File: config.mk
export PLATFORM = ihp-sg13g2
export DESIGN_NAME = led_mux_scan_param
export DESIGN_NICKNAME = d
export VERILOG_FILES = /design/src/rtl/led_mux_pkg.sv /design/src/rtl/led_scan_timer.sv /design/src/rtl/led_mux_scan_param.sv
export SDC_FILE = /design/constraint.sdc
export NUM_CORES = 1
export LEC_CHECK = 0
export BUFFER_PORTS_ARGS = -buffer_cell sg13g2_buf_4
export CORE_ASPECT_RATIO = 0.6
export CORE_MARGIN = 20
export CORE_UTILIZATION = 52
export DETAILED_ROUTE_END_ITERATION = 8
export PLACE_DENSITY = 0.76
export SYNTH_ARGS = -nofsm -noshare
export SYNTH_HDL_FRONTEND = slang
export SYNTH_SLANG_ARGS = --single-unit
File: constraint.sdc
create_clock -name clk -period 5 [get_ports clk]
set_input_delay 0.5 -clock clk [delete_from_list [all_inputs] [get_ports clk]]
set_output_delay 0.5 -clock clk [all_outputs]
set_load 0.1 [all_outputs]
File: src/rtl/led_mux_pkg.sv
// Shared types and helpers for the parametrised multiplexed 7-segment driver.
package led_mux_pkg;

  typedef logic [7:0] seg_t;

  // Pattern with every segment (and the decimal point) dark; segments are active-low.
  localparam seg_t SEG_OFF = 8'hFF;

  // Widest digit count the one-hot helper can produce.
  localparam int unsigned MAX_DIGITS = 64;

  // Active-low one-hot digit enable: bit idx low, all other bits high.
  // An idx at or beyond n leaves every bit high (all digits dark).
  function automatic logic [MAX_DIGITS-1:0] onehot_low(input int unsigned idx,
                                                       input int unsigned n);
    logic [MAX_DIGITS-1:0] mask;
    mask = '1;
    for (int unsigned i = 0; i < MAX_DIGITS; i++) begin
      if ((i == idx) && (i < n)) begin
        mask[i] = 1'b0;
      end else begin
        mask[i] = 1'b1;
      end
    end
    return mask;
  endfunction

endpackage

File: src/rtl/led_scan_timer.sv
// Digit-slot timer: divides clk down to slot ticks, walks the digit index and
// flags the last slot of each frame.
module led_scan_timer #(
  parameter int  DIGITS   = 8,
  parameter int  SCAN_DIV = 12500,
  localparam int IDX_W    = $clog2(DIGITS)
) (
  input  logic             clk,
  input  logic             reset,
  output logic [IDX_W-1:0] idx,
  output logic             frame_bnd
);

  localparam int                 PRESC_W    = $clog2(SCAN_DIV);
  localparam logic [PRESC_W-1:0] PRESC_LAST = PRESC_W'(SCAN_DIV - 1);
  localparam logic [IDX_W-1:0]   IDX_LAST   = IDX_W'(DIGITS - 1);

  logic [PRESC_W-1:0] presc_q, presc_d;
  logic [IDX_W-1:0]   idx_q, idx_d;
  logic               slot_tick;

  assign slot_tick = (presc_q == PRESC_LAST);
  // The frame ends when the last digit's slot expires.
  assign frame_bnd = slot_tick && (idx_q == IDX_LAST);
  assign idx       = idx_q;

  // Prescaler wraps every SCAN_DIV clocks; the digit index steps on each wrap.
  always_comb begin
    presc_d = presc_q;
    idx_d   = idx_q;
    if (slot_tick) begin
      presc_d = '0;
      if (idx_q == IDX_LAST) begin
        idx_d = '0;
      end else begin
        idx_d = idx_q + IDX_W'(1);
      end
    end else begin
      presc_d = presc_q + PRESC_W'(1);
    end
  end

  // Timer state register; reset restarts the scan at digit 0.
  always_ff @(posedge clk or posedge reset) begin
    if (reset) begin
      presc_q <= '0;
      idx_q   <= '0;
    end else begin
      presc_q <= presc_d;
      idx_q   <= idx_d;
    end
  end

endmodule

File: src/rtl/led_mux_scan_param.sv
// N-digit multiplexed 7-segment driver with frame-synchronous shadow
// registers, per-digit blink/blank, and PWM brightness.
module led_mux_scan_param
  import led_mux_pkg::*;
#(
  parameter int DIGITS    = 8,
  parameter int SCAN_DIV  = 12500,
  parameter int BLINK_DIV = 256,
  parameter int BRIGHT_W  = 4
) (
  input  logic                  clk,
  input  logic                  reset,
  input  logic [8*DIGITS-1:0]   seg_in,
  input  logic [DIGITS-1:0]     blink_mask,
  input  logic [DIGITS-1:0]     blank_mask,
  input  logic [BRIGHT_W-1:0]   brightness,
  input  logic                  disp_en,
  output logic [DIGITS-1:0]     an,
  output logic [7:0]            sseg,
  output logic                  frame_tick
);

  localparam int                 IDX_W      = $clog2(DIGITS);
  localparam int                 BLINK_W    = $clog2(BLINK_DIV + 1);
  localparam logic [BLINK_W-1:0] BLINK_LAST = BLINK_W'(BLINK_DIV - 1);

  logic [IDX_W-1:0]    idx_s;
  logic                frame_bnd_s;
  logic                digit_on_s;
  seg_t                cur_seg_s;

  logic [8*DIGITS-1:0] seg_sh_q, seg_sh_d;
  logic [DIGITS-1:0]   blink_sh_q, blink_sh_d;
  logic [DIGITS-1:0]   blank_sh_q, blank_sh_d;
  logic [BRIGHT_W-1:0] bright_sh_q, bright_sh_d;
  // Set by the first shadow load; keeps the display dark until real data arrives.
  logic                shadow_vld_q, shadow_vld_d;
  logic [BRIGHT_W-1:0] pwm_cnt_q, pwm_cnt_d;
  logic [BLINK_W-1:0]  blink_cnt_q, blink_cnt_d;
  logic                blink_phase_q, blink_phase_d;
  logic [DIGITS-1:0]   an_q, an_d;
  seg_t                sseg_q, sseg_d;
  logic                frame_tick_q, frame_tick_d;

  led_scan_timer #(
    .DIGITS   (DIGITS),
    .SCAN_DIV (SCAN_DIV)
  ) u_timer (
    .clk       (clk),
    .reset     (reset),
    .idx       (idx_s),
    .frame_bnd (frame_bnd_s)
  );

  assign cur_seg_s  = seg_sh_q[{idx_s, 3'b000} +: 8];
  // disp_en acts live; everything else comes from the frame-stable shadows.
  assign digit_on_s = disp_en && shadow_vld_q && !blank_sh_q[idx_s] &&
                      (pwm_cnt_q <= bright_sh_q);

  // Shadow load, blink divider and frame pulse, all keyed to the frame boundary.
  always_comb begin
    seg_sh_d      = seg_sh_q;
    blink_sh_d    = blink_sh_q;
    blank_sh_d    = blank_sh_q;
    bright_sh_d   = bright_sh_q;
    shadow_vld_d  = shadow_vld_q;
    blink_cnt_d   = blink_cnt_q;
    blink_phase_d = blink_phase_q;
    frame_tick_d  = 1'b0;
    pwm_cnt_d     = pwm_cnt_q + BRIGHT_W'(1);
    if (frame_bnd_s) begin
      seg_sh_d     = seg_in;
      blink_sh_d   = blink_mask;
      blank_sh_d   = blank_mask;
      bright_sh_d  = brightness;
      shadow_vld_d = 1'b1;
      frame_tick_d = 1'b1;
      if (blink_cnt_q == BLINK_LAST) begin
        blink_cnt_d   = '0;
        blink_phase_d = ~blink_phase_q;
      end else begin
        blink_cnt_d = blink_cnt_q + BLINK_W'(1);
      end
    end else begin
      frame_tick_d = 1'b0;
    end
  end

  // Next digit enable and segment pattern for the current slot.
  always_comb begin
    an_d   = '1;
    sseg_d = SEG_OFF;
    if (digit_on_s) begin
      an_d = DIGITS'(onehot_low(32'(idx_s), 32'(DIGITS)));
      if (blink_phase_q && blink_sh_q[idx_s]) begin
        sseg_d = SEG_OFF;
      end else begin
        sseg_d = cur_seg_s;
      end
    end else begin
      an_d   = '1;
      sseg_d = SEG_OFF;
    end
  end

  // State and output registers; reset darkens the display immediately.
  always_ff @(posedge clk or posedge reset) begin
    if (reset) begin
      seg_sh_q      <= {DIGITS{SEG_OFF}};
      blink_sh_q    <= '0;
      blank_sh_q    <= '0;
      bright_sh_q   <= '1;
      shadow_vld_q  <= 1'b0;
      pwm_cnt_q     <= '0;
      blink_cnt_q   <= '0;
      blink_phase_q <= 1'b0;
      an_q          <= '1;
      sseg_q        <= SEG_OFF;
      frame_tick_q  <= 1'b0;
    end else begin
      seg_sh_q      <= seg_sh_d;
      blink_sh_q    <= blink_sh_d;
      blank_sh_q    <= blank_sh_d;
      bright_sh_q   <= bright_sh_d;
      shadow_vld_q  <= shadow_vld_d;
      pwm_cnt_q     <= pwm_cnt_d;
      blink_cnt_q   <= blink_cnt_d;
      blink_phase_q <= blink_phase_d;
      an_q          <= an_d;
      sseg_q        <= sseg_d;
      frame_tick_q  <= frame_tick_d;
    end
  end

  assign an         = an_q;
  assign sseg       = sseg_q;
  assign frame_tick = frame_tick_q;

endmodule
Word-level counts from Yosys, hierarchy flattened
Index checks and enable logic that the tools add are counted.
{"block": "classes", "n_addsub": 4, "n_lt_le_gt_ge": 2, "n_eq_ne": 10, "shifts": 1, "mux": 19, "bitwise": 1, "reduce_logical": 8}
{"cell": "64-bit by 7-bit indexed part select with 8-bit output", "n": 1}
{"cell": "8-bit 2-to-1 mux", "n": 3}
{"cell": "14-bit by 1-bit adder with 14-bit output, second input constant", "n": 1}
{"cell": "14-bit equality test, second input constant", "n": 1}
{"cell": "14-bit 2-to-1 mux", "n": 1}
{"cell": "3-bit equality test, first input constant", "n": 4}
{"cell": "1-bit 2-to-1 mux", "n": 11}
{"cell": "9-bit by 1-bit adder with 9-bit output, second input constant", "n": 1}
{"cell": "9-bit by 8-bit equality test with 1-bit output, second input constant", "n": 1}
{"cell": "9-bit 2-to-1 mux", "n": 1}
{"cell": "1-bit binary-select mux with 3-bit select", "n": 2}
{"cell": "2-bit by 3-bit equality test with 1-bit output, first input constant", "n": 2}
{"cell": "1-bit logical AND", "n": 5}
{"cell": "4-bit by 1-bit adder with 4-bit output, second input constant", "n": 1}
{"cell": "4-bit less-or-equal comparator", "n": 1}
{"cell": "3-bit by 4-bit < comparator with 1-bit output, second input constant", "n": 1}
{"cell": "3-bit by 1-bit adder with 3-bit output, second input constant", "n": 1}
{"cell": "1-bit by 3-bit equality test with 1-bit output, first input constant", "n": 1}
{"cell": "3-bit equality test, second input constant", "n": 1}
{"cell": "3-bit zero test", "n": 1}
{"cell": "3-bit 2-to-1 mux", "n": 1}
{"cell": "2-bit AND reduction", "n": 1}
{"cell": "1-bit zero test", "n": 1}
{"cell": "1-bit NOT", "n": 1}
{"block": "totals", "regBits": 133, "input_bits": 87, "output_inout_bits": 17, "elab_cells": 58}

Depth between registers and ports, before layout
{"block": "depth", "word_depth": 6, "ltp_mapped": 8, "depth_no_buf": 4}

Cells and area by module
From an unflattened synthesis, not the netlist that was laid out.
{"block": "unflattened", "hier_cells": 490, "area_unflattened_um2": 10556.1}
{"mod": "led_mux_scan_param", "instances": 1, "cells_each": 419, "area_each_um2": 9119.1, "seq_area_each_um2": 5682.7}
{"mod": "led_scan_timer", "instances": 1, "cells_each": 71, "area_each_um2": 1437.0, "seq_area_each_um2": 832.8}

Worst setup path after synthesis
No wires, ideal clock.
{"block": "synth_path", "kind": "register -> register", "start": "register u_timer.presc_q[8]", "end": "register seg_sh_q[16]", "setup_ns": 0.122, "t_arrival_ns": 1.086, "t_required_ns": 4.878, "path_slack_ns": 3.792, "stages_incl_launch_ff": 9, "n_path_buf": 4, "synth_period_minus_slack_ns": 1.208, "path_cell_list": "dfrbpq_1 > buf_4 > or2_1 > or4_1 > nor3_2 > buf_8 > buf_16 > buf_16 > mux2_1"}
{"block": "synth_via", "elab_chain_cells": 2}
{"element": "start: declaration", "line_no": "led_scan_timer.sv:18", "source": "logic [PRESC_W-1:0] presc_q, presc_d;"}
{"element": "start signal: assignment", "line_no": "led_scan_timer.sv:49", "source": "presc_q <= presc_d;"}
{"element": "14-bit equality test", "line_no": "led_scan_timer.sv:22", "source": "assign slot_tick = (presc_q == PRESC_LAST);"}
{"element": "1-bit logical AND", "line_no": "led_scan_timer.sv:24", "source": "assign frame_bnd = slot_tick && (idx_q == IDX_LAST);"}
{"element": "end signal: assignment", "line_no": "led_mux_scan_param.sv:109", "source": "seg_sh_q <= {DIGITS{SEG_OFF}};"}
{"element": "end signal: assignment", "line_no": "led_mux_scan_param.sv:121", "source": "seg_sh_q <= seg_sh_d;"}
{"element": "end: declaration", "line_no": "led_mux_scan_param.sv:32", "source": "logic [8*DIGITS-1:0] seg_sh_q, seg_sh_d;"}
No other way between the ends.
A chain may end at the register's enable or synchronous reset.

Worst setup path in the final report
{"block": "layout_path", "start": "register u_timer.idx_q[1], in the netlist u_timer.idx[1]", "end": "register an_q[6], in the netlist an[6]"}
{"block": "layout_via", "elab_chain_cells": 6, "word_cells_on_any_way": 8, "cone_classes": "eq/ne: 1; mux: 4; reduce/logical: 3"}
{"element": "start: declaration", "line_no": "led_scan_timer.sv:19", "source": "logic [IDX_W-1:0] idx_q, idx_d;"}
{"element": "start signal: assignment", "line_no": "led_scan_timer.sv:50", "source": "idx_q <= idx_d;"}
{"element": "1-bit binary-select mux with 3-bit select", "line_no": "led_mux_scan_param.sv:57", "source": "assign digit_on_s = disp_en && shadow_vld_q && !blank_sh_q[idx_s] &&"}
{"element": "1-bit 2-to-1 mux (not written as such)", "line_no": "led_mux_scan_param.sv:57"}
{"element": "1-bit zero test", "line_no": "led_mux_scan_param.sv:57"}
{"element": "1-bit logical AND (2 in series)", "line_no": "led_mux_scan_param.sv:57"}
{"element": "8-bit 2-to-1 mux *", "line_no": "led_mux_scan_param.sv:93", "source": "if (digit_on_s) begin"}
{"element": "end signal: assignment", "line_no": "led_mux_scan_param.sv:129", "source": "an_q <= an_d;"}
{"element": "end: declaration", "line_no": "led_mux_scan_param.sv:41", "source": "logic [DIGITS-1:0] an_q, an_d;"}
Mark *: on every way between the ends. The rest lies on a longest branch, timed or not. The select of a mux whose other input is x is not followed.

==> run_results.csv <==
group,metric,value,unit
pwr,p_seq_share,50.7,%
die,dieArea,35600,µm²
pwr,clock_power_share,47.2,%
worst_setup_path,end_kind,"flop",
routing,route.detailed.drc,0,
global_route,grt_max_degree,17,
sta,final_max_slew_viol_count,0,
die,ios,104,
yosys,synth-seq-cells,133,
sta,fin_ws,3.04,ns
hold_path,hp-class,"reg -> reg",
sta,relSlewSlack,83.3,%
sta,setup_tns,0,ns
clock_network,clk_latency,0.37,ns
global_route,grt_overflow,0,
routing,highest_layer,"Metal4",
sta,timing.fmax,511,MHz
hold_path,whs_path_depth,2,
sta,fanout_violations,1,
routing,wl_metal4,249,µm
yosys,ys_top_cells_by_count,"dfrbpq_1, inv_1, mux2_1",
clock_network,clock_tree.root_cell,"buf_8",
sta,rsz0062_at_grt,"no",
layout,drive_gt1_share,22.7,%
pwr,leakage,534,nW
routing,wl_metal3,10100,µm
worst_setup_path,startpoint_type,"flop",
clock_network,numCtsBuffers,49,
die,die_x,230,µm
die,core-area,20800,µm²
worst_setup_path,reg2regPathDepth,8,
yosys,netlist_area,11300,µm²
die,start_util,54.3,%
clock_network,cts_tree,"built",
routing,antenna_left,0,
routing,vias,4044,
clock_network,clk_pin_slew,0.02,ns
pwr,p_per_area,200,nW/µm²
worst_setup_path,cp.required,5.20,ns
pwr,p_int,2.42,mW
global_route,grt_util_all_layers,7.86,%
routing,drt_iter0_markers,148,
yosys,ys_types,28,
pwr,netSwitchingFraction,14.6,%
routing,wl_per_cell,30.2,µm
sta,worst_pin_slew,0.419,ns
clock_network,clock_sinks,133,
clock_network,clockBufferDepth,3,
die,fp-row-count,29,
placement,place_hpwl,15900,µm
job,drv_cap,0,
clock_network,postCtsSetupRepairBufs,0,
worst_setup_path,path_cells,"buf_1 -> buf_1 -> mux2_1 -> mux4_1 -> nand2b_1 -> buf_1 -> buf_1 -> nor4_1",
status,violations,"fanout limit",
sta,post-route-period-util,39.2,%
placement,portBuffers,103,
yosys,synth_top_area_cell,"dfrbpq_1",
clock_network,cts_hold_buf,0,
layout,antenna_cells,0,
placement,gp_congestion,0.555,
clock_network,post_cts_resized,0,
yosys,yosysMostFrequentCell,"dfrbpq_1",
sta,clock_skew,0.00763,ns
worst_setup_path,crit_path_frequent_cell,"buf_1",
global_route,grt_pass1_vias,4552,
yosys,syn_inst,502,
die,taps,0,
pwr,ir_drop,8880,µV
yosys,yosys_warnings,1,
yosys,seq_area_frac_synth,57.6,%
routing,first_pass_iters,4,
worst_setup_path,cpMaxStageDelayCell,"buf_1",
layout,final_util,68.1,%
routing,drt-total-wl,20600,µm
global_route,grt_pass1_wl,32000,µm
global_route,antenna_found_initial,0,
routing,wl_metal2,10200,µm
yosys,synth_area_leaders,"dfrbpq_1, mux2_1, mux4_1",
worst_setup_path,critPathMaxStageDelay,0.26,ns
yosys,synth_top_area_share,57.6,%
routing,viasPerCell,5.93,
sta,setup_viol,0,
die,die_h,154,µm
pwr,comb_power_share,2.2,%
yosys,syn_nets,589,
pwr,p_switching,0.414,mW
worst_setup_path,cp_data_arrival_time,2.16,ns
worst_setup_path,path_max_fanout,8,
yosys,synth_top_flop_cell,"dfrbpq_1",
layout,area_growth,25.4,%
sta,period_needed,1.96,ns
clock_network,h-tree-depth,5,
sta,hold_viol,0,
placement,pre_cts_slack,2.91,ns
yosys,syn_area_per_cell,22.5,µm²
status,status,"finished, violations left",
layout,nNetsFinal,766,
worst_setup_path,crit_type,"reg -> reg",
[critical path, delay by kind of cell, from the launching register on]
| kind | cells | cell delay, ns |
|---|---|---|
| simple gates | 2 | 0.40 |
| mux | 2 | 0.44 |
| buf+inv | 4 | 0.77 |
| flops | 1 | 0.18 |
[placed cells by master (no fill, tap or decap), types with 11 or more instances in the layout]
cell,netlist,routed
mux4_1,18,18
buf_4,5,103
mux2_1,90,90
buf_1,6,51
a21oi_1,11,11
dfrbpq_1,133,133
xnor2_1,15,15
nor2_1,11,11
xor2_1,13,13
nor4_1,24,24
inv_1,96,101
nand2_1,15,15
buf_8,5,33
buf_16,5,16
[per-layer routing]
layer,global-route usage (%),up-vias
Metal5,0,-
Metal4,0.100,0
Metal3,14.0,48
Metal2,17.8,1843
Metal1,-,2153
[final cells by class]
| type | count | area (µm²) |
|---|---|---|
| multi-input cells | 245 | 3760 |
| clock inverters | 5 | 27.2 |
| flip-flops and latches | 133 | 6520 |
| fillers | 893 | 6640 |
| repair buffers | 154 | 1870 |
| clock buffers | 49 | 1500 |
| inverters | 96 | 523 |
[flip-flops by register name, indices dropped and copies added, names as in the netlist]
| signal | flops |
|---|---|
| an | 8 |
| blank_sh_q | 8 |
| blink_cnt_q | 9 |
| blink_phase_q | 1 |
| blink_sh_q | 8 |
| bright_sh_q | 4 |
| frame_tick | 1 |
| pwm_cnt_q | 4 |
| seg_sh_q | 64 |
| shadow_vld_q | 1 |
| sseg | 8 |
| u_timer.idx | 3 |
| u_timer.presc_q | 14 |
[cells by family (layout without fill, tap and decap cells)]
family / count (synthesis) / in the layout / synth area share, %
AO/OA/AOI/OAI: 15 / 15 / 1.23
AND/OR/NAND/NOR: 94 / 94 / 7.89
buffers and inverters: 124 / 304 / 9.25
multiplexers: 108 / 108 / 20.5
XOR/XNOR: 28 / 28 / 3.59
flip-flops: 133 / 133 / 57.6
[power by group through the flow]
stage	Sequential [mW]	Combinational [mW]	Clock [mW]
after global routing	1.44	0.0675	1.40
after global placement	1.45	0.0612	0
after floorplan	1.46	0.0149	0
after detailed placement	1.45	0.0625	0
after CTS	1.44	0.0630	1.34
final	1.44	0.0622	1.34
[final timing paths]
kind                                                  from                         end  slack [ns]
worst max-delay path            u_timer.idx[1]$_DFFE_PP0P_             an[6]$_DFF_PP1_        3.04
worst min-delay path            blink_cnt_q[8]$_DFFE_PP0P_  blink_cnt_q[8]$_DFFE_PP0P_        0.28
worst max register to register  u_timer.idx[1]$_DFFE_PP0P_             an[6]$_DFF_PP1_        3.04
worst min register to register  blink_cnt_q[8]$_DFFE_PP0P_  blink_cnt_q[8]$_DFFE_PP0P_        0.28
max in group asynchronous                            reset           sseg[3]$_DFF_PP1_        3.25
min in group asynchronous                            reset   blank_sh_q[2]$_DFFE_PP0P_        0.42
[stage by stage]
step | power [mW] | instance area, µm² | hold WS [ns] | std cells
2_1_floorplan | 1.47 | 11300 | 0.249 | 502
3_3_place_gp | 1.51 | 12700 | 0.263 | 628
3_5_place_dp | 1.51 | 12700 | 0.271 | 628
4_1_cts | 2.84 | 14200 | 0.279 | 682
5_1_grt | 2.90 | 14200 | 0.294 | 682
6_report | 2.84 | 14200 | 0.276 | 682
Note: power is estimated with default switching activity, not from simulation.
